### src/rtl/pic_pkg.sv
// Shared types and constants for the PIC cascade-bus controller.
// Holds the cascade FSM state encoding, the byte_sel codes placed on the
// data bus during INTA pulses, and the number of INTA pulses per bus mode.
package pic_pkg;

    typedef enum logic [1:0] {
        IDLE  = 2'd0,
        PULSE = 2'd1,
        GAP   = 2'd2
    } cascade_state_e;

    // Byte driven on the data bus during a vector pulse
    localparam logic [1:0] BYTE_CALL = 2'd0;
    localparam logic [1:0] BYTE_LO   = 2'd1;
    localparam logic [1:0] BYTE_HI   = 2'd2;

    // INTA pulses per acknowledge sequence
    localparam logic [1:0] PULSES_8080 = 2'd3;
    localparam logic [1:0] PULSES_8086 = 2'd2;

endpackage

### src/rtl/cascade_ctrl_if.sv
// Cascade/INTA bus bundle between the interrupt logic and the controller.
// Signals:
//   intr_valid, intr_id : pending, resolved IR from the priority resolver
//   inta_n              : INTA strobe (already synchronous to clk)
//   casc_in             : cascade lines as read back
//   casc_out, casc_oe   : cascade drive value and output enable
//   vec_en, byte_sel    : vector drive enable and which byte to drive
//   seq_done, seq_err   : completion / timeout-abort pulses
// Modports: master drives the request side, slave is the controller view.
interface cascade_ctrl_if #(
    parameter int CASC_W = 3,
    parameter int NUM_IR = 8
);
    localparam int IDW = (NUM_IR > 1) ? $clog2(NUM_IR) : 1;

    logic              intr_valid;
    logic [IDW-1:0]    intr_id;
    logic              inta_n;
    logic [CASC_W-1:0] casc_in;
    logic [CASC_W-1:0] casc_out;
    logic              casc_oe;
    logic              vec_en;
    logic [1:0]        byte_sel;
    logic              seq_done;
    logic              seq_err;

    modport master (
        output intr_valid, intr_id, inta_n, casc_in,
        input  casc_out, casc_oe, vec_en, byte_sel, seq_done, seq_err
    );

    modport slave (
        input  intr_valid, intr_id, inta_n, casc_in,
        output casc_out, casc_oe, vec_en, byte_sel, seq_done, seq_err
    );
endinterface

### src/rtl/inta_edge_det.sv
// INTA edge detector.
// Ports:
//   clk, rst_n : clock, asynchronous active-low reset
//   inta_n     : synchronous INTA strobe
//   fall, rise : single-cycle edge indications
// fall is only reported once a rise has been seen since reset, so an INTA
// strobe already low when reset releases never starts a sequence.
module inta_edge_det (
    input  logic clk,
    input  logic rst_n,
    input  logic inta_n,
    output logic fall,
    output logic rise
);
    logic inta_q;
    logic rise_seen;

    // inta_q resets low so a line held high at release reads as a rise,
    // arming the detector straight away.
    always_ff @(posedge clk or negedge rst_n) begin
        if (!rst_n) begin
            inta_q    <= 1'b0;
            rise_seen <= 1'b0;
        end else begin
            inta_q <= inta_n;
            if (rise) begin
                rise_seen <= 1'b1;
            end
        end
    end

    assign rise = ~inta_q & inta_n;
    assign fall = inta_q & ~inta_n & rise_seen;
endmodule

### src/rtl/cascade_ctrl.sv
// Cascade-bus controller for the PIC INTA sequence.
// Ports:
//   clk, rst_n : clock, asynchronous active-low reset
//   sngl       : single device, cascade unused
//   sp         : 1 = master, 0 = slave
//   mode_8086  : 2-pulse sequence when set, 3-pulse otherwise
//   slave_map  : master, bit i = slave present on IR i
//   slave_id   : slave, own cascade ID
//   bus        : cascade_ctrl_if.slave (INTA, cascade lines, vector control)
// The master either puts the acknowledged slave's ID on the cascade lines or
// supplies the vector itself; a slave claims the vector when the cascade ID
// matches its own. Configuration is latched on the first INTA fall.
module cascade_ctrl
    import pic_pkg::*;
#(
    parameter int CASC_W  = 3,
    parameter int NUM_IR  = 8,
    parameter int TIMEOUT = 64
) (
    input  logic              clk,
    input  logic              rst_n,
    input  logic              sngl,
    input  logic              sp,
    input  logic              mode_8086,
    input  logic [NUM_IR-1:0] slave_map,
    input  logic [CASC_W-1:0] slave_id,
    cascade_ctrl_if.slave     bus
);
    localparam int IDW     = (NUM_IR > 1) ? $clog2(NUM_IR) : 1;
    localparam int TCNT_W  = (TIMEOUT > 0) ? $clog2(TIMEOUT + 1) : 1;

    cascade_state_e    state;
    logic [1:0]        pcnt;
    logic [1:0]        last;
    logic [IDW-1:0]    id_l;
    logic [IDW-1:0]    next_id;
    logic              casc_mode;
    logic              is_master;
    logic              mode_l;
    logic              owns;
    logic              samp_pend;
    logic [TCNT_W-1:0] tcnt;
    logic              fall;
    logic              rise;
    logic              casc_oe_r;

    inta_edge_det u_edge (
        .clk    (clk),
        .rst_n  (rst_n),
        .inta_n (bus.inta_n),
        .fall   (fall),
        .rise   (rise)
    );

    // A spurious request (nothing pending) is acknowledged as the lowest IR.
    assign next_id = bus.intr_valid ? bus.intr_id : IDW'(NUM_IR - 1);
    assign last    = mode_l ? PULSES_8086 : PULSES_8080;

    assign bus.casc_oe  = casc_oe_r;
    assign bus.casc_out = casc_oe_r ? CASC_W'(id_l) : '0;

    // Sequencer. pcnt holds the current pulse number while in PULSE and the
    // number of the next expected pulse while in GAP. A cascade slave learns
    // whether it owns the vector one cycle after the first fall, once the
    // master's cascade drive has settled; its first pulse never carries a
    // vector, so the late decision is harmless.
    always_ff @(posedge clk or negedge rst_n) begin
        if (!rst_n) begin
            state        <= IDLE;
            pcnt         <= 2'd0;
            id_l         <= '0;
            casc_mode    <= 1'b0;
            is_master    <= 1'b0;
            mode_l       <= 1'b0;
            owns         <= 1'b0;
            samp_pend    <= 1'b0;
            tcnt         <= '0;
            casc_oe_r    <= 1'b0;
            bus.vec_en   <= 1'b0;
            bus.byte_sel <= BYTE_CALL;
            bus.seq_done <= 1'b0;
            bus.seq_err  <= 1'b0;
        end else begin
            bus.seq_done <= 1'b0;
            bus.seq_err  <= 1'b0;

            if (samp_pend) begin
                samp_pend <= 1'b0;
                if (casc_mode && !is_master) begin
                    owns <= (bus.casc_in == slave_id);
                end
            end

            case (state)
                IDLE: begin
                    if (fall) begin
                        state        <= PULSE;
                        pcnt         <= 2'd1;
                        id_l         <= next_id;
                        casc_mode    <= ~sngl;
                        is_master    <= sp;
                        mode_l       <= mode_8086;
                        samp_pend    <= 1'b1;
                        bus.byte_sel <= BYTE_CALL;
                        // In 3-pulse mode the master (or lone device) always
                        // drives the CALL opcode; 8086 pulse 1 is a freeze.
                        bus.vec_en   <= ~mode_8086 & (sp | sngl);
                        if (sngl) begin
                            owns      <= 1'b1;
                            casc_oe_r <= 1'b0;
                        end else if (sp) begin
                            owns      <= ~slave_map[next_id];
                            casc_oe_r <= slave_map[next_id];
                        end else begin
                            owns      <= 1'b0;
                            casc_oe_r <= 1'b0;
                        end
                    end
                end

                PULSE: begin
                    if (rise) begin
                        bus.vec_en   <= 1'b0;
                        bus.byte_sel <= BYTE_CALL;
                        if (pcnt == last) begin
                            state        <= IDLE;
                            casc_oe_r    <= 1'b0;
                            bus.seq_done <= 1'b1;
                        end else begin
                            state <= GAP;
                            pcnt  <= pcnt + 2'd1;
                            tcnt  <= '0;
                        end
                    end
                end

                GAP: begin
                    // A fall arriving on the expiry cycle still wins.
                    if (fall) begin
                        state        <= PULSE;
                        bus.vec_en   <= owns;
                        bus.byte_sel <= pcnt - 2'd1;
                    end else if ((TIMEOUT != 0) && (tcnt == TCNT_W'(TIMEOUT))) begin
                        state       <= IDLE;
                        casc_oe_r   <= 1'b0;
                        bus.seq_err <= 1'b1;
                    end else begin
                        tcnt <= tcnt + 1'b1;
                    end
                end

                default: begin
                    state <= IDLE;
                end
            endcase
        end
    end
endmodule
### src/flat_wrapper.sv
// flat-port wrapper written by rule: the top's interface ports become plain ports
module cascade_ctrl_flat import pic_pkg::*;
#(
    parameter int CASC_W  = 3,
    parameter int NUM_IR  = 8,
    parameter int TIMEOUT = 64
)
  (clk, rst_n, sngl, sp, mode_8086, slave_map, slave_id, bus_intr_valid, bus_intr_id, bus_inta_n, bus_casc_in, bus_casc_out, bus_casc_oe, bus_vec_en, bus_byte_sel, bus_seq_done, bus_seq_err);
  cascade_ctrl_if #(.CASC_W(CASC_W), .NUM_IR(NUM_IR)) bus_i ();
  input  logic clk;
  input  logic rst_n;
  input  logic sngl;
  input  logic sp;
  input  logic mode_8086;
  input  logic [NUM_IR-1:0] slave_map;
  input  logic [CASC_W-1:0] slave_id;
  input wire logic [$bits(bus_i.intr_valid)-1:0] bus_intr_valid;
  input wire logic [$bits(bus_i.intr_id)-1:0] bus_intr_id;
  input wire logic [$bits(bus_i.inta_n)-1:0] bus_inta_n;
  input wire logic [$bits(bus_i.casc_in)-1:0] bus_casc_in;
  output wire logic [$bits(bus_i.casc_out)-1:0] bus_casc_out;
  output wire logic [$bits(bus_i.casc_oe)-1:0] bus_casc_oe;
  output wire logic [$bits(bus_i.vec_en)-1:0] bus_vec_en;
  output wire logic [$bits(bus_i.byte_sel)-1:0] bus_byte_sel;
  output wire logic [$bits(bus_i.seq_done)-1:0] bus_seq_done;
  output wire logic [$bits(bus_i.seq_err)-1:0] bus_seq_err;
  assign bus_i.intr_valid = bus_intr_valid;
  assign bus_i.intr_id = bus_intr_id;
  assign bus_i.inta_n = bus_inta_n;
  assign bus_i.casc_in = bus_casc_in;
  assign bus_casc_out = bus_i.casc_out;
  assign bus_casc_oe = bus_i.casc_oe;
  assign bus_vec_en = bus_i.vec_en;
  assign bus_byte_sel = bus_i.byte_sel;
  assign bus_seq_done = bus_i.seq_done;
  assign bus_seq_err = bus_i.seq_err;
  cascade_ctrl #(.CASC_W(CASC_W), .NUM_IR(NUM_IR), .TIMEOUT(TIMEOUT)) u_core (.clk(clk), .rst_n(rst_n), .sngl(sngl), .sp(sp), .mode_8086(mode_8086), .slave_map(slave_map), .slave_id(slave_id), .bus(bus_i));
endmodule
### config.mk
export PLATFORM = asap7
export DESIGN_NAME = cascade_ctrl_flat
export DESIGN_NICKNAME = d
export VERILOG_FILES = /design/src/rtl/pic_pkg.sv /design/src/rtl/cascade_ctrl_if.sv /design/src/rtl/inta_edge_det.sv /design/src/rtl/cascade_ctrl.sv /design/src/flat_wrapper.sv
export SDC_FILE = /design/constraint.sdc
export NUM_CORES = 1
export LEC_CHECK = 0
export ABC_CLOCK_PERIOD_IN_PS = 210
export BUFFER_PORTS_ARGS = -buffer_cell BUFx4_ASAP7_75t_R
export CORE_ASPECT_RATIO = 0.75
export CORE_UTILIZATION = 50
export CORNER = BC
export DETAILED_ROUTE_END_ITERATION = 6
export GPL_ROUTABILITY_DRIVEN = 0
export GPL_TIMING_DRIVEN = 0
export HOLD_SLACK_MARGIN = 8.0
export PLACE_DENSITY = 0.73
export SYNTH_ARGS = -nofsm -noshare
export SYNTH_HDL_FRONTEND = slang
export SYNTH_SLANG_ARGS = --single-unit
export TNS_END_PERCENT = 10
### constraint.sdc
# times in ps, capacitances in fF
create_clock -name clk -period 210 [get_ports clk]
set_clock_uncertainty 5 [all_clocks]
set_input_delay 31.5 -clock clk [delete_from_list [all_inputs] [get_ports clk]]
set_output_delay 31.5 -clock clk [all_outputs]
set_load 10 [all_outputs]
# [Word-level counts from Yosys, hierarchy flattened]
# Index checks and enable logic that the tools add are counted.
[totals] output_inout_bits=9 inputBits=24 ff_bits=27
[op_classes] reduce_logical=12 n_lt_le_gt_ge=1 bitwise_logic=10 muxes=49 n_addsub=3 eq_ne=14
[op_table] operator="$mux W7" n=4
[op_table] operator="$mux W1" n=26
[op_table] operator="$mux W2" n=10
[op_table] operator="$pmux W7 S2" n=1
[op_table] operator="$pmux W2 S3" n=2
[op_table] operator="$ne A2 B1 Y1 const B" n=5
[op_table] operator="$reduce_and A4 Y1" n=2
[op_table] operator="$add A7 B1 Y7 const B" n=1
[op_table] operator="$eq A7 B7 Y1 const B" n=1
[op_table] operator="$mux W3" n=2
[op_table] operator="$ne A2 B2 Y1 const B" n=3
[op_table] operator="$pmux W1 S3" n=2
[op_table] operator="$reduce_and A6 Y1" n=1
[op_table] operator="$not A1 Y1" n=5
[op_table] operator="$reduce_and A5 Y1" n=1
[op_table] operator="$and A1 B1 Y1" n=4
[op_table] operator="$lt A3 B4 Y1 const B" n=1
[op_table] operator="$pmux W2 S2" n=1
[op_table] operator="$reduce_bool A2 Y1" n=2
[op_table] operator="$bmux W1 S3" n=1
[op_table] operator="$eq A3 B3 Y1" n=1
[op_table] operator="$ne A3 B1 Y1 const B" n=1
[op_table] operator="$reduce_and A3 Y1" n=1
[op_table] operator="$reduce_bool A3 Y1" n=1
[op_table] operator="other kinds (10)" n=10

# [Depth between registers and ports, before layout]
# Gate-level depths: netlist of run 1.
[depth] depth_word=8 ltp_mapped=9 mapped_depth_nobuf=6

# [Hierarchy]
# Synthesis of run 1 repeated with hierarchy kept, for this count alone.
[unflattened] cells_unflattened=168 hier_area_um2=23.445
[by_module_without_submodules] module="cascade_ctrl" seq_area_each_um2=9.477 area_each_um2=22.147 instances=1 cells_per_inst=160
[by_module_without_submodules] module="inta_edge_det" seq_area_each_um2=0.758 area_each_um2=1.298 instances=1 cells_per_inst=8

# [Worst setup path after synthesis of run 1]
# Ideal clock, no wire load.
[synth_path] path_type="register -> register" from="register u_core.state[1]" to="register u_core.tcnt[1]" arrival_time_ps=174.1 setup_ps=15.4 stages_incl_launch_ff=10 required_ps=189.6 path_slack_ps=15.5 path_cell_list="DFFASRHQNx1 -> BUFx6f -> INVx5 -> AND2x4 -> BUFx12f -> OA21x2 -> OAI21x1 -> BUFx6f -> OR4x1 -> OAI21x1"
[synth_via] elab_chain_cells=3 word_cells_on_any_way=9 classes_between="eq/ne (6); mux (1); reduce/logical (2)"
[synth_rtl] item="start, declared" line="cascade_ctrl.sv:32" source="cascade_state_e state;"
[synth_rtl] item="start signal, assigned" line="cascade_ctrl.sv:69" source="state <= IDLE;"
[synth_rtl] item="start signal, assigned" line="cascade_ctrl.sv:97" source="state <= PULSE;"
[synth_rtl] item="start signal, assigned" line="cascade_ctrl.sv:126" source="state <= IDLE;"
[synth_rtl] item="$eq A2 B2 Y1 or $eq A2 B1 Y1 (tied branches)" line="cascade_ctrl.sv:94" source="case (state)"
[synth_rtl] item="$ne A2 B2 Y1 (no source line), or another cell as far along"
[synth_rtl] item="$reduce_and A5 Y1 (no source line)"
[synth_rtl] item="end signal, assigned" line="cascade_ctrl.sv:148" source="tcnt <= tcnt + 1'b1;"
[synth_rtl] item="end, declared" line="cascade_ctrl.sv:42" source="logic [TCNT_W-1:0] tcnt;"
# Parallel ways exist; a longest one is shown, timed or not.
# A chain may end at the register's enable or synchronous reset.

# [Worst setup path in the final report of run 1]
[layout_path] from="register u_core.u_edge.inta_q" to="register u_core.pcnt[1]"
[layout_via] elab_chain_cells=4 word_cells_on_any_way=7 classes_between="eq/ne (2); bitwise (4); reduce/logical (1)"
[layout_rtl] item="start, declared" line="inta_edge_det.sv:15" source="logic inta_q;"
[layout_rtl] item="start signal, assigned" line="inta_edge_det.sv:25" source="inta_q <= inta_n;"
[layout_rtl] item="$and A1 B1 Y1 or $not A1 Y1 (tied branches)" line="inta_edge_det.sv:33, inta_edge_det.sv:32"
[layout_rtl] item="$and A1 B1 Y1 (on tied branches)" line="inta_edge_det.sv:33, inta_edge_det.sv:32"
[layout_rtl] item="$ne A2 B1 Y1 (no source line)"
[layout_rtl] item="$reduce_and A4 Y1 (no source line) (*)"
[layout_rtl] item="end signal, assigned" line="cascade_ctrl.sv:131" source="pcnt <= pcnt + 2'd1;"
[layout_rtl] item="end, declared" line="cascade_ctrl.sv:33" source="logic [1:0] pcnt;"
# Mark *: on every way between the ends. The rest lies on a longest branch, timed or not.

==> results list, run 1 <==
- Final routed wirelength across all metal layers: 431 um
- Clock root cell: BUFx2
* Worst Setup End Kind: flop
* GRT overflow: 0
* Transition time of the tightest slew-check pin: 87.0 ps
- In this design, the largest share of critical-path delay is due to flip-flops.
* Number of nets in the layout: 271
- The detailed router placed 1,791 vias in this run.
- Width of the chip: 10.1 um
- TritonCTS built the clock tree.
* Depth of the worst hold-timing path: 3
* Drt first pass iters: 2
* Overall die height: 8.08 um
- The number of clock buffers added by TritonCTS is 3.
- Area taken by multi-input logic gates: 12.0 um2
- After technology mapping, the gate count stands at 177.
- Cell area after technology mapping: 24.6 um2
- 33 I/O pins were placed.
- After detailed placement, the total cell area comes to 30.2 um2.
- Entering global routing, the biggest net connects 28 pins.
* Length of routed M3 wiring: 190 um
* Final critical path time including I/O delays and setup: 205 ps
* Die ar.: 81.6 um2
- Register-to-register setup slack: 5 ps
* Synth unique cells: 37
* Residual DRC: 0
- Peak ir drop on the vdd network: 11,600 uV
* Required time at the worst-slack endpoint: 231 ps
- Count of inserted antenna diode cells: 0
- Measured against its own limit, the worst slew margin works out to 0.728.
* Detailed Place HPWL: 342 um
- Worst flop-to-flop path startpoint: u_core.u_edge.inta_q$_DFF_PN0_
* Wire length on M2: 180 um
- Number of endpoints with negative hold slack in the final report: 0
- Dividing the final minimum period by the clock period gives 0.974.
* Final setup margin: 5.47 ps
* Sequential Area: 10.2 um2
* Sum of buffers and inverters on the critical path: 2
* # setup viols final: 0
- Fraction of final layout cells with drive strength greater than 1: 0.370
- Status: finished, final reports clean
* Count of H-tree levels built during CTS: 1
- Number of max-slew violations in the final report: 0
- Static leakage power: 17.1 nW
- Walking the worst path, the cells encountered are OR3x2, OR2x2, BUFx6f, INVx5, OA211x2, AO21x1, AO221x1.
* Fin Hold WS: 11.4 ps
- First element of the critical path: u_core.u_edge.inta_q$_DFF_PN0_
* Post-Layout Inst Area: 31.2 um2
- Yosys warnings: 1
- Worst Hold Class: in2reg
- Peak clock frequency supported by timing: 4890 MHz
* Clock latency of the later-clocked register in the worst-skew pair: 38 ps
- The worst register-to-register path has a depth of 7.
* Nature of the critical path startpoint: flop
- For hold timing, the worst endpoint is u_core.casc_mode$_DFFE_PN0P_.
- The detail route stage leaves a number of antenna-violating nets equal to 0.
- Data on the critical path arrives at its endpoint at 226 ps.
- The worst hold path begins at sngl.
- Post-Route Setup TNS: 0 ps
* Fill cell total of the finished layout: 277
* Clock slew seen by the registers of the worst setup and hold paths: 34 ps
* Via density per instance: 6.18
- Global-route wire length before repair: 733 um
- The largest individual stage delay along the critical path comes from the cell DFFASRHQNx1.
- Wire per inst: 1.49 um
- Detailed routing placed a total of 44 um of wire on M4.
- At the placement stage, the worst setup path has a slack of 8.18 ps.
* Portion of the post-synthesis area used by sequential elements: 0.415
- Largest stage delay on the critical path: 53 ps
- Buffer depth of the longest clock path: 2
- The initial utilization of the core area, before any placement, comes to 0.516.
- Compared with the post-synthesis result, the final layout area differs by 26.6%.
* Per-instance average area after synthesis: 0.139 um2
- Via count of the first global-routing pass: 1,664
- End of the worst register-to-register path: u_core.pcnt[1]$_DFFE_PN0P_
- Along the worst path, the maximum fanout reaches 10.
- Max-cap violations: 0
- The setup path with the least slack is of type reg2reg.
- All-Layer GR Usage: 0.0692
- Areal power density over the cells: 30,500 mW/mm2
- Buffers added on ports: 31
* Area of the core: 47.8 um2
- After floorplanning, the core was divided into 22 placement rows.
* Initial DRC Count: 39
- Clock tree synthesis found a total of 27 sinks.
- Synthesis inferred 27 register bits.
[metrics by stage]
step                      total power, mW  std cells   util
final                               0.952        290  0.653
after floorplan                     0.752        203      -
after detailed placement            0.850        278  0.632
after global routing                0.982        290  0.653
after CTS                           0.934        286  0.645
after global placement              0.847        278  0.632
[cell usage in the layout (no fill, tap or decap), drive strengths merged]
cell type / count
AND2: 7
AND3: 7
AND4: 3
AND5: 1
AO21: 12
AO221: 1
AOI21: 10
AOI211: 1
AOI22: 1
AOI221: 1
BUF: 49
DFFASRHQN: 27
INV: 29
NAND2: 13
NOR2: 10
OA21: 8
OA211: 5
OA22: 2
OA222: 1
OAI21: 5
OR2: 6
OR3: 8
OR4: 6
TIEHI: 27
XNOR2: 4
XOR2: 2
[cell type report]
type,instances,area share
Inverter,28,0.0439
Clock buffer,3,0.00701
Multi-Input combinational cell,114,0.385
Clock inverter,1,0.00281
Buffer,7,0.0323
Sequential cell,27,0.328
Tie cell,27,0.0379
Tap cell,44,0.0411
Timing Repair Buffer,39,0.122
[cells in the mapped netlist]
cell / count / area share
INVx1: 25 / 0.044
AND2x4: 1 / 0.0059
AO21x2: 2 / 0.0083
AND2x2: 6 / 0.021
BUFx6f: 4 / 0.024
BUFx2: 1 / 0.0030
OA22x2: 2 / 0.012
TIEHIx1: 1 / 0.0018
NAND2x2: 1 / 0.0059
OR2x2: 6 / 0.021
OR3x1: 8 / 0.028
OR4x2: 1 / 0.0047
AOI211x1: 1 / 0.0071
OR4x1: 5 / 0.021
XOR2x1: 1 / 0.0071
XOR2x2: 1 / 0.0065
BUFx12f: 1 / 0.011
OA222x2: 1 / 0.0071
OAI21x1: 5 / 0.024
AND4x1: 3 / 0.012
XNOR2x2: 3 / 0.020
AND5x1: 1 / 0.0047
AND3x1: 7 / 0.025
AO21x1: 10 / 0.036
AOI22x1: 1 / 0.0059
BUFx3: 1 / 0.0036
OA21x2: 8 / 0.033
NOR2x1: 10 / 0.036
INVx5: 2 / 0.0083
AOI221x1: 1 / 0.0083
OA211x2: 5 / 0.024
NAND2x1: 12 / 0.043
DFFASRHQNx1: 27 / 0.42
AO221x1: 1 / 0.0059
AOI21x1: 10 / 0.047
XNOR2x1: 1 / 0.0071
INVx3: 1 / 0.0030
[metal layers]
layer,up-vias,share of wire,global-route usage
M2,965,0.42,0.172
M1,701,-,-
M3,104,0.44,0.123
M6,0,0,0
M4,21,0.10,0.0285
M7,-,0,0
M5,0,0.037,0.0187
[worst reg2reg max path, stage delays in order (launching register included)]
cell	delay (ps)
DFFASRHQNx1	53
OR3x2	33
OR2x2	20
BUFx6f	16
INVx5	13
OA211x2	22
AO21x1	11
AO221x1	18
[where the power goes]
part	total, mW	internal, mW	switching (mW)
logic	0.573	0.266	0.307
clock network	0.0849	0.0232	0.0618
registers	0.295	0.244	0.0507
[cells by family after synthesis]
kind of cell / synth area share
other cells: 0.00178
flops: 0.415
buf+inv: 0.0964
simple gates: 0.228
xor+xnor: 0.0402
compound gates: 0.218
[worst max-delay path by stage]
| stage | end | cells after the start |
|---|---|---|
| 4_1_cts | u_core.tcnt[1]$_DFFE_PN0P_ | 7 |
| 2_1_floorplan | u_core.tcnt[1]$_DFFE_PN0P_ | 9 |
| 5_1_grt | u_core.tcnt[1]$_DFFE_PN0P_ | 7 |
| 3_5_place_dp | u_core.tcnt[1]$_DFFE_PN0P_ | 7 |
| 3_3_place_gp | u_core.tcnt[1]$_DFFE_PN0P_ | 7 |
| 6_report | u_core.pcnt[1]$_DFFE_PN0P_ | 7 |
[registers in the layout, indices dropped and copies added (netlist names)]
name	cells
u_core.tcnt	7
u_core.id_l	3
u_core.bus.byte_sel	2
u_core.pcnt	2
u_core.state	2
u_core.bus.casc_oe	1
u_core.bus.seq_done	1
u_core.bus.seq_err	1
u_core.bus.vec_en	1
u_core.casc_mode	1
u_core.is_master	1
u_core.mode_l	1
u_core.owns	1
u_core.samp_pend	1
u_core.u_edge.inta_q	1
u_core.u_edge.rise_seen	1
[repair_timing]
| item | CTS | global route |
|---|---|---|
| hold buffers | 4 | 0 |
| hold endpoints to repair | 28 | 0 |
| setup buffers | 0 | 4 |
| setup endpoints to repair | 0 | 4 |
| gates resized for setup | 0 | 1 |
Note: power is estimated with default switching activity, not from simulation.
==> inputs of run 2 (changes only) <==
Settings changed: CAP_MARGIN from default to 20, SYNTH_HIERARCHICAL from default to 1, SYNTH_MINIMUM_KEEP_SIZE from default to 0.
==> run 2 against run 1 <==
  * The run now ends with negative setup slack unresolved
  * Combinational power fell by 2%
  * Sequential share of layout area is 0.25 points higher
  * Utilization rose by 4.5 points
==> results list, run 2 <==
- Fraction of final layout cells with drive strength greater than 1: 0.412 (+0.0416)
- Number of max-slew violations in the final report: 0 (unchanged)
- Width of the chip: 9.91 um (-2.0%)
- Total via count after detailed routing: 1,790 (-0.056%)
* Residual DRC: 0 (unchanged)
- The proportion of power drawn by combinational gates was 0.569 (-0.032).
- Status: complete, but fails checks
- The M4 global-route usage was 0.0233 (-0.00525).
* Via count of the first global-routing pass: 1,672 (+0.48%)
- The register with the most flip-flops in the final layout is u_core/tcnt.
- Instance count of the mapped netlist: 168 (-5.1%)
- Wire per inst: 1.57 um (+5.8%)
- The number of port buffers was 32 (+3.2%).
* Most common cell after layout, fill and taps aside: BUFx4
- Yosys instantiated no cell more often than DFFASRHQNx1.
* XOR/XNOR Fraction of Synth Area: 0.0423 (+0.00205)
- Drt first pass iters: 3 (+1)
- Max-cap violations: 0 (unchanged)
- Largest net degree at the start of global routing: 28 (unchanged)
- The number of cells on the worst hold path was 3 (unchanged).
- The maximum fanout along the worst path is 8 (-2).
* Top cell type by total area after synthesis: DFFASRHQNx1
- The total congestion overflow after global routing is 0 (unchanged).
* Number of endpoints with negative hold slack in the final report: 0 (unchanged)
* Required time at the worst-slack endpoint: 229 ps (-2 ps)
- Clock slew seen by the registers of the worst setup and hold paths: 35 ps (about the same)
- The effective utilization at floorplan is 0.528 (+0.0125).
* Nature of the critical path startpoint: flop
- The sequential fraction of the synthesis area came to 0.437 (+0.0212).
- The total of warnings raised by yosys came to 34 (+33).
* Cell area after placement: 29.0 um2 (-4.0%)
- Count of boundary I/O pins: 33 (unchanged)
- The number of vias per cell is 6.28 (+1.7%).
* Fill cell total of the finished layout: 236 (-15%)
- The share of total power in sequential cells was 0.318 (+0.009).
- The largest registers in the layout are u_core/tcnt x7, u_core/id_l x3.
* Overall die height: 7.93 um (-1.8%)
- The number of nets in the layout is 268 (-1.1%).
- Buffer depth of the longest clock path: 2 (unchanged)
- GR M2 Demand/Resource: 0.163 (-0.00846)
- The data arrival at the endpoint of the critical path is 230 ps (+5 ps).
- Final setup margin: -0.887 ps (-6.35 ps)
- The cell area after synthesis was 23.4 um2 (-4.8%).
* Clock root cell: BUFx2
* Global-route wire length before repair: 738 um (+0.68%)
* Final routed wirelength across all metal layers: 448 um (+3.9%)
* Global Route M3 Usage: 0.151 (+0.0278)
* Top cells by count, synth: 27 x DFFASRHQNx1, 25 x INVx1, 13 x AO21x1, 10 x AND2x2, 9 x OAI21x1
- The synthesized area divided by synthesized cell count is 0.140 um2 (+0.25%).
* Synth unique cells: 33 (-11%)
- Worst flop-to-flop path startpoint: u_core/tcnt[0]$_DFFE_PN0P_
- Period utilisation layout: 1.00 (+0.0302)
- Worst Hold Class: in2reg
- TritonCTS built the clock tree.
- The async set-or-reset flop fraction in the synthesized netlist is 1.00 (unchanged).
* Count of inserted antenna diode cells: 0 (unchanged)
- Internal power summed over all cells: 0.580 mW (+9.0%)
- The flop-to-flop setup slack was -0.9 ps (-6 ps).
- The final setup TNS is -1.36 ps (-1.36 ps).
- Number of cell instances on the worst register-to-register path: 6 (-1)
* Clk sinks: 27 (unchanged)
- The worst voltage drop across the vdd grid was 8720 uV (-25%).
* First element of the critical path: u_core/tcnt[0]$_DFFE_PN0P_
- Setup repair after global routing could not meet its margin everywhere.
* Placed cell count: 267 (-4.0%)
* Worst slew margin relative to its limit: 0.718 (-0.0103)
- Die ar.: 78.6 um2 (-3.8%)
* Number of rows created at floorplan: 21 (-4.5%)
- Clock power share: 0.113 (+0.024)
- In this run the most critical hold path is launched from sngl.
- The ratio of total power to cell area came to 31,800 mW/mm2 (+4.2%).
* Worst Setup End Kind: flop
- Static leakage power: 17.3 nW (+0.95%)
- Main combinational cell family by area after synthesis: simple AND/OR/NAND/NOR gates
- Post-synthesis register bit count: 27 (unchanged)
* Synth-to-layout area growth: 32.0%
- The top cell type's share of synthesized area is 0.437 (+0.0212).
- Max reg flops: 7 (unchanged)
* Final critical path time including I/O delays and setup: 211 ps (+6.35 ps)
- Cell types occupying the most area after synthesis: DFFASRHQNx1 44%, AO21x1 4.9%, INVx1 4.7%
* Worst Setup Path Type: reg2reg
- The final core utilization was 0.697 (+0.0447).
- Net load switching power: 0.404 mW (-3.7%)
- Initial DRC Count: 45 (+15%)
- Violations in the final reports: negative setup slack
- The switching fraction of total power is 0.410 (-0.0303).
* Worst Setup Slack post-DPL: -21.8 ps (-30.0 ps)
* Complex-gate fraction of the synthesized area: 0.195 (-0.0225)
- Busiest layer in global routing: M2
- In the synthesized netlist the dominant register cell turns out to be DFFASRHQNx1.
- Fraction of the mapped netlist area in simple logic gates: 0.246 (+0.0172)
- Count of H-tree levels built during CTS: 1 (unchanged)
- The overall fraction of global-route tracks in use was 0.0722 (+0.00300).
- The library cells used most frequently in the layout, excluding fill and tap cells, are 32 x BUFx4, 27 x DFFASRHQNx1, 27 x TIEHIx1.
- The number of buffers created by CTS was 3 (unchanged).
- Adder-cell share of the synthesized area: 0 (unchanged)
- DRT antenna net count: 0 (unchanged)
- The count of non-filler cells in the finished layout came to 285 (-1.7%).
- Detailed Place HPWL: 352 um (+2.9%)
* Clock latency of the later-clocked register in the worst-skew pair: 39 ps (about the same)
* # setup viols final: 2 (+2)
* Post-Layout Inst Area: 31.0 um2 (-0.75%)
- Peak clock frequency supported by timing: 4740 MHz (-3.0%)
- Transition time of the tightest slew-check pin: 90.3 ps (+3.30 ps)
- Area of the core: 44.4 um2 (-7.1%)
[run 2: cell count changes after synthesis, sizes merged, moves of 3 or more]
cell,change
AND4,+5
NAND2,-5
INV,-3
OR3,-3
OR4,-3
AND2,+4
OAI21,+4
AOI21,-6
[run 2: area by class of cell]
class	instances	area, um2	area share
multi-input cells	109	11.6	0.374
flip-flops and latches	27	10.2	0.331
repair buffers	46	4.46	0.144
well taps	42	1.22	0.0396
tie cells	27	1.18	0.0382
inverters	25	1.14	0.0367
plain buffers	5	0.700	0.0226
clock buffers	4	0.452	0.0146
[run 2: stage by stage]
stage | power (mW) | hold WS, ps
final | 0.984 | 10.3
after floorplan | 0.736 | 9.60
after global placement | 0.816 | 34.3
after global routing | 1.01 | 9.30
after CTS | 0.970 | 10.5
after detailed placement | 0.823 | 34.4
[run 2: cell families (layout without fill, tap and decap cells)]
logic type,Yosys count,count (layout)
flops,27,27
xor+xnor,6,6
compound gates,43,43
other cells,2,27
buf+inv,30,80
simple gates,60,60
[run 2: power groups by stage]
stage                     sequential (mW)  clock [mW]  combinational [mW]
after floorplan                     0.313           0               0.423
after detailed placement            0.320           0               0.504
final                               0.313       0.111               0.560
after global routing                0.317       0.117               0.578
after CTS                           0.314       0.112               0.544
after global placement              0.318           0               0.498
[run 2: worst max-delay path, cell delays in order, from the launching register on]
cell and delay (ps):
DFFASRHQNx1 62, AND4x2 24, AND5x1 14, OR5x2 43
BUFx6f 19, OAI21x1 9, OA211x2 20
[run 2: per-layer routing]
metal  routed length (um)  up-vias
M5                     19        0
M7                      0        -
M3                    219      109
M2                    166      961
M6                      0        0
M4                     42       25
M1                      -      695
[run 2: timing repair]
| item | 4_1_cts | 5_1_grt |
|---|---|---|
| pin swaps | 7 | 7 |
| setup endpoints to repair | 13 | 7 |
| resized for setup | 5 | 2 |
| hold buffers | 6 | 0 |
| hold endpoints to repair | 30 | 0 |
| setup buffers | 4 | 4 |
[run 2: path summary, 6_finish.rpt]
path,to
max,u_core/tcnt[3]$_DFFE_PN0P_
min,u_core/casc_mode$_DFFE_PN0P_
max reg2reg,u_core/tcnt[3]$_DFFE_PN0P_
min reg2reg,u_core/id_l[1]$_DFFE_PN0P_
max in group asynchronous,u_core/bus.seq_err$_DFF_PN0_
min in group asynchronous,u_core/tcnt[5]$_DFFE_PN0P_
==> inputs of run 3 (changes only) <==
Settings changed: SETUP_SLACK_MARGIN from default to 10.0.
==> run 3 against run 2 <==
  * The run still ends with negative setup slack unresolved
  * Register-to-register slack is essentially flat
  * Maximum frequency shrank 0.51%
  * Sequential share of layout area is essentially flat
  * Utilization grew 0.066 points
  * Sequential power is essentially flat
  * Hold slack gained 0.48 ps
  * Power shrank 0.67%
  * Clock power is essentially flat
  * Wire length grew 3.8%
  * Critical path type unchanged
  * Largest power group unchanged
==> results list, run 3 (synthesized netlist as in run 2, its figures left out) <==
- Top flop regs: u_core/tcnt x7, u_core/id_l x3
- Number of nets in the layout: 268 (unchanged)
- Status: complete, but fails checks
- Violations in the final reports: negative setup slack
- The number of hold violations in the final report was 0 (unchanged).
* Clk sinks: 27 (unchanged)
* Worst Hold Class: in2reg
* Worst endpoint data arrival time: 231 ps (about the same)
* Largest net degree at the start of global routing: 28 (unchanged)
- Areal power density over the cells: 31,600 mW/mm2 (-0.76%)
* CTS tree: done
- Post-Layout Inst Area: 31.0 um2 (about the same)
- Fin Hold WS: 10.8 ps (+0.484 ps)
- The number of setup violations in the final report is 3 (+1).
- STA classifies the critical path startpoint as a flop.
- Final setup margin: -1.96 ps (-1.07 ps)
* Die ar.: 78.6 um2 (unchanged)
- Width of the chip: 9.91 um (unchanged)
- Buffer depth of the longest clock path: 2 (unchanged)
- The worst setup path is captured at a flop.
* Largest stage delay on the critical path: 57 ps (-5 ps)
- u_core/tcnt holds more flip-flops than any other register.
* Final critical path time including I/O delays and setup: 212 ps (+1.07 ps)
- All-Layer GR Usage: 0.0742 (+0.00196)
- The wire length reported by the detailed router is 465 um (+3.8%).
- Global-route wire length before repair: 757 um (+2.6%)
- Detailed Place HPWL: 358 um (+1.6%)
* Master of the slowest instance on the critical path: DFFASRHQNx1
- The post-placement cell area was 29.3 um2 (+1.0%).
- Clock root cell: BUFx2
- The number of antenna repair diodes was 0 (unchanged).
- In this run the most critical hold path is launched from sngl.
- The effective utilization at floorplan is 0.528 (unchanged).
- Buffers added on ports: 32 (unchanged)
- Worst Setup Path Type: reg2reg
- Most common cell after layout, fill and taps aside: BUFx4
* Transition time of the tightest slew-check pin: 87.1 ps (-3.26 ps)
- Core utilization of the finished layout: 0.698 (about the same)
- Traced cell by cell, the critical path runs through BUFx10, NOR2x2, AND2x2, OR5x2, BUFx6f, OAI21x1, OA211x2.
* Drt first pass iters: 2 (-1)
* Crit path max fanout: 5 (-3)
- The worst slack after detailed placement was -5.85 ps (+15.9 ps).
- Count of H-tree levels built during CTS: 1 (unchanged)
- The count of filler cells inserted in the layout came to 249 (+5.5%).
* Wire per inst: 1.63 um (+3.8%)
- The fraction of layout instances using a drive strength above 1 was 0.416 (+0.00412).
- The clock input transition at the sequential cells of the worst setup and hold paths came to 35 ps (about the same).
- The violation count after the first detailed-routing iteration is 54 (+20%).
- The critical path starts at u_core/state[0]$_DFFE_PN0P_.
* DRT antenna net count: 0 (unchanged)
- The static leakage came to 17.3 nW (+0.22%).
- Area of the core: 44.4 um2 (unchanged)
- Max reg flops: 7 (unchanged)
- Synth-to-layout area growth: 32.1% (about the same)
* Total via count after detailed routing: 1,780 (-0.56%)
* Worst flop-to-flop path startpoint: u_core/state[0]$_DFFE_PN0P_
- The via count of the first global-routing pass is 1,769 (+5.8%).
- Setup repair after global routing could not meet its margin everywhere.
* Clock latency of the later-clocked register in the worst-skew pair: 39 ps (about the same)
* Residual DRC: 0 (unchanged)
* Num CTS Buffers: 3 (unchanged)
- The top cell types in the final layout, fill and taps aside, are 32 x BUFx4, 27 x DFFASRHQNx1, 27 x TIEHIx1.
* Count of boundary I/O pins: 33 (unchanged)
* Number of rows created at floorplan: 21 (unchanged)
* Number of max-slew violations in the final report: 0 (unchanged)
- The achievable clock frequency was 4720 MHz (-0.51%).
- The worst voltage drop across the vdd grid was 8510 uV (-2.4%).
- The required time of the critical path was 229 ps (about the same).
* Max-cap violations: 0 (unchanged)
- The final clock period utilization by the worst path is 1.01 (+0.00512).
- The relative max-transition margin was 0.728 (+0.0102).
* GRT overflow: 0 (unchanged)
- Via density per instance: 6.25 (-0.56%)
* Overall die height: 7.93 um (unchanged)
run 3: cell count changes in the layout (fill, tap and decap cells not counted):
cell,delta
BUFx3,-1
INVx1,-1
BUFx8,-1
INVx2,+1
BUFx2,+1
BUFx10,+1
run 3: area by class of cell:
cell class | count | area (um2) | share of cell area
Tie cell | 27 | 1.18 | 0.0381
Clock buffer | 4 | 0.452 | 0.0146
Buffer | 5 | 0.787 | 0.0254
Tap cell | 42 | 1.22 | 0.0395
Inverter | 25 | 1.15 | 0.0372
Multi-Input combinational cell | 109 | 11.6 | 0.373
Timing Repair Buffer | 46 | 4.39 | 0.142
Sequential cell | 27 | 10.2 | 0.330
run 3: worst paths after layout:
check / cells past startpoint / slack, ps / endpoint
worst max-delay path: 7 / -2 / u_core/tcnt[5]$_DFFE_PN0P_
max in group asynchronous: 3 / 154 / u_core/mode_l$_DFFE_PN0P_
worst min-delay path: 3 / 11 / u_core/casc_mode$_DFFE_PN0P_
worst min register to register: 1 / 36 / u_core/id_l[2]$_DFFE_PN0P_
worst max register to register: 7 / -2 / u_core/tcnt[5]$_DFFE_PN0P_
min in group asynchronous: 3 / 22 / u_core/tcnt[2]$_DFFE_PN0P_
run 3: worst max-delay path, delay by kind of cell, from the launching register on:
kind            cells  cell delay, ps
buf+inv             2              41
simple gates        3              64
compound gates      2              29
flops               1              57
run 3: per-layer routing:
layer,vias to the layer above,track usage,wire length [um]
M4,27,0.0233,46
M1,693,-,-
M6,0,0,0
M5,0,0.0121,21
M7,-,0,0
M3,111,0.153,224
M2,949,0.172,172
run 3: power by group:
part	internal, mW	switching, mW
registers	0.252	0.0631
clock network	0.0521	0.0588
logic	0.268	0.284
total	0.572	0.406
run 3: timing repair:
| item | CTS | global route |
|---|---|---|
| setup buffers | 7 | 0 |
| hold endpoints to repair | 30 | 0 |
| pin swaps | 7 | 9 |
| cloned | 1 | 0 |
| resized for setup | 0 | 3 |
| hold buffers | 6 | 0 |
| setup endpoints to repair | 8 | 9 |
run 3: per-stage QoR:
stage,TNS (ps),instances,total power [mW]
2_1_floorplan,0,193,0.745
3_3_place_gp,-16.5,267,0.826
6_report,-3.51,285,0.978
3_5_place_dp,-25.3,267,0.833
4_1_cts,0,285,0.973
5_1_grt,-20.3,285,1.01
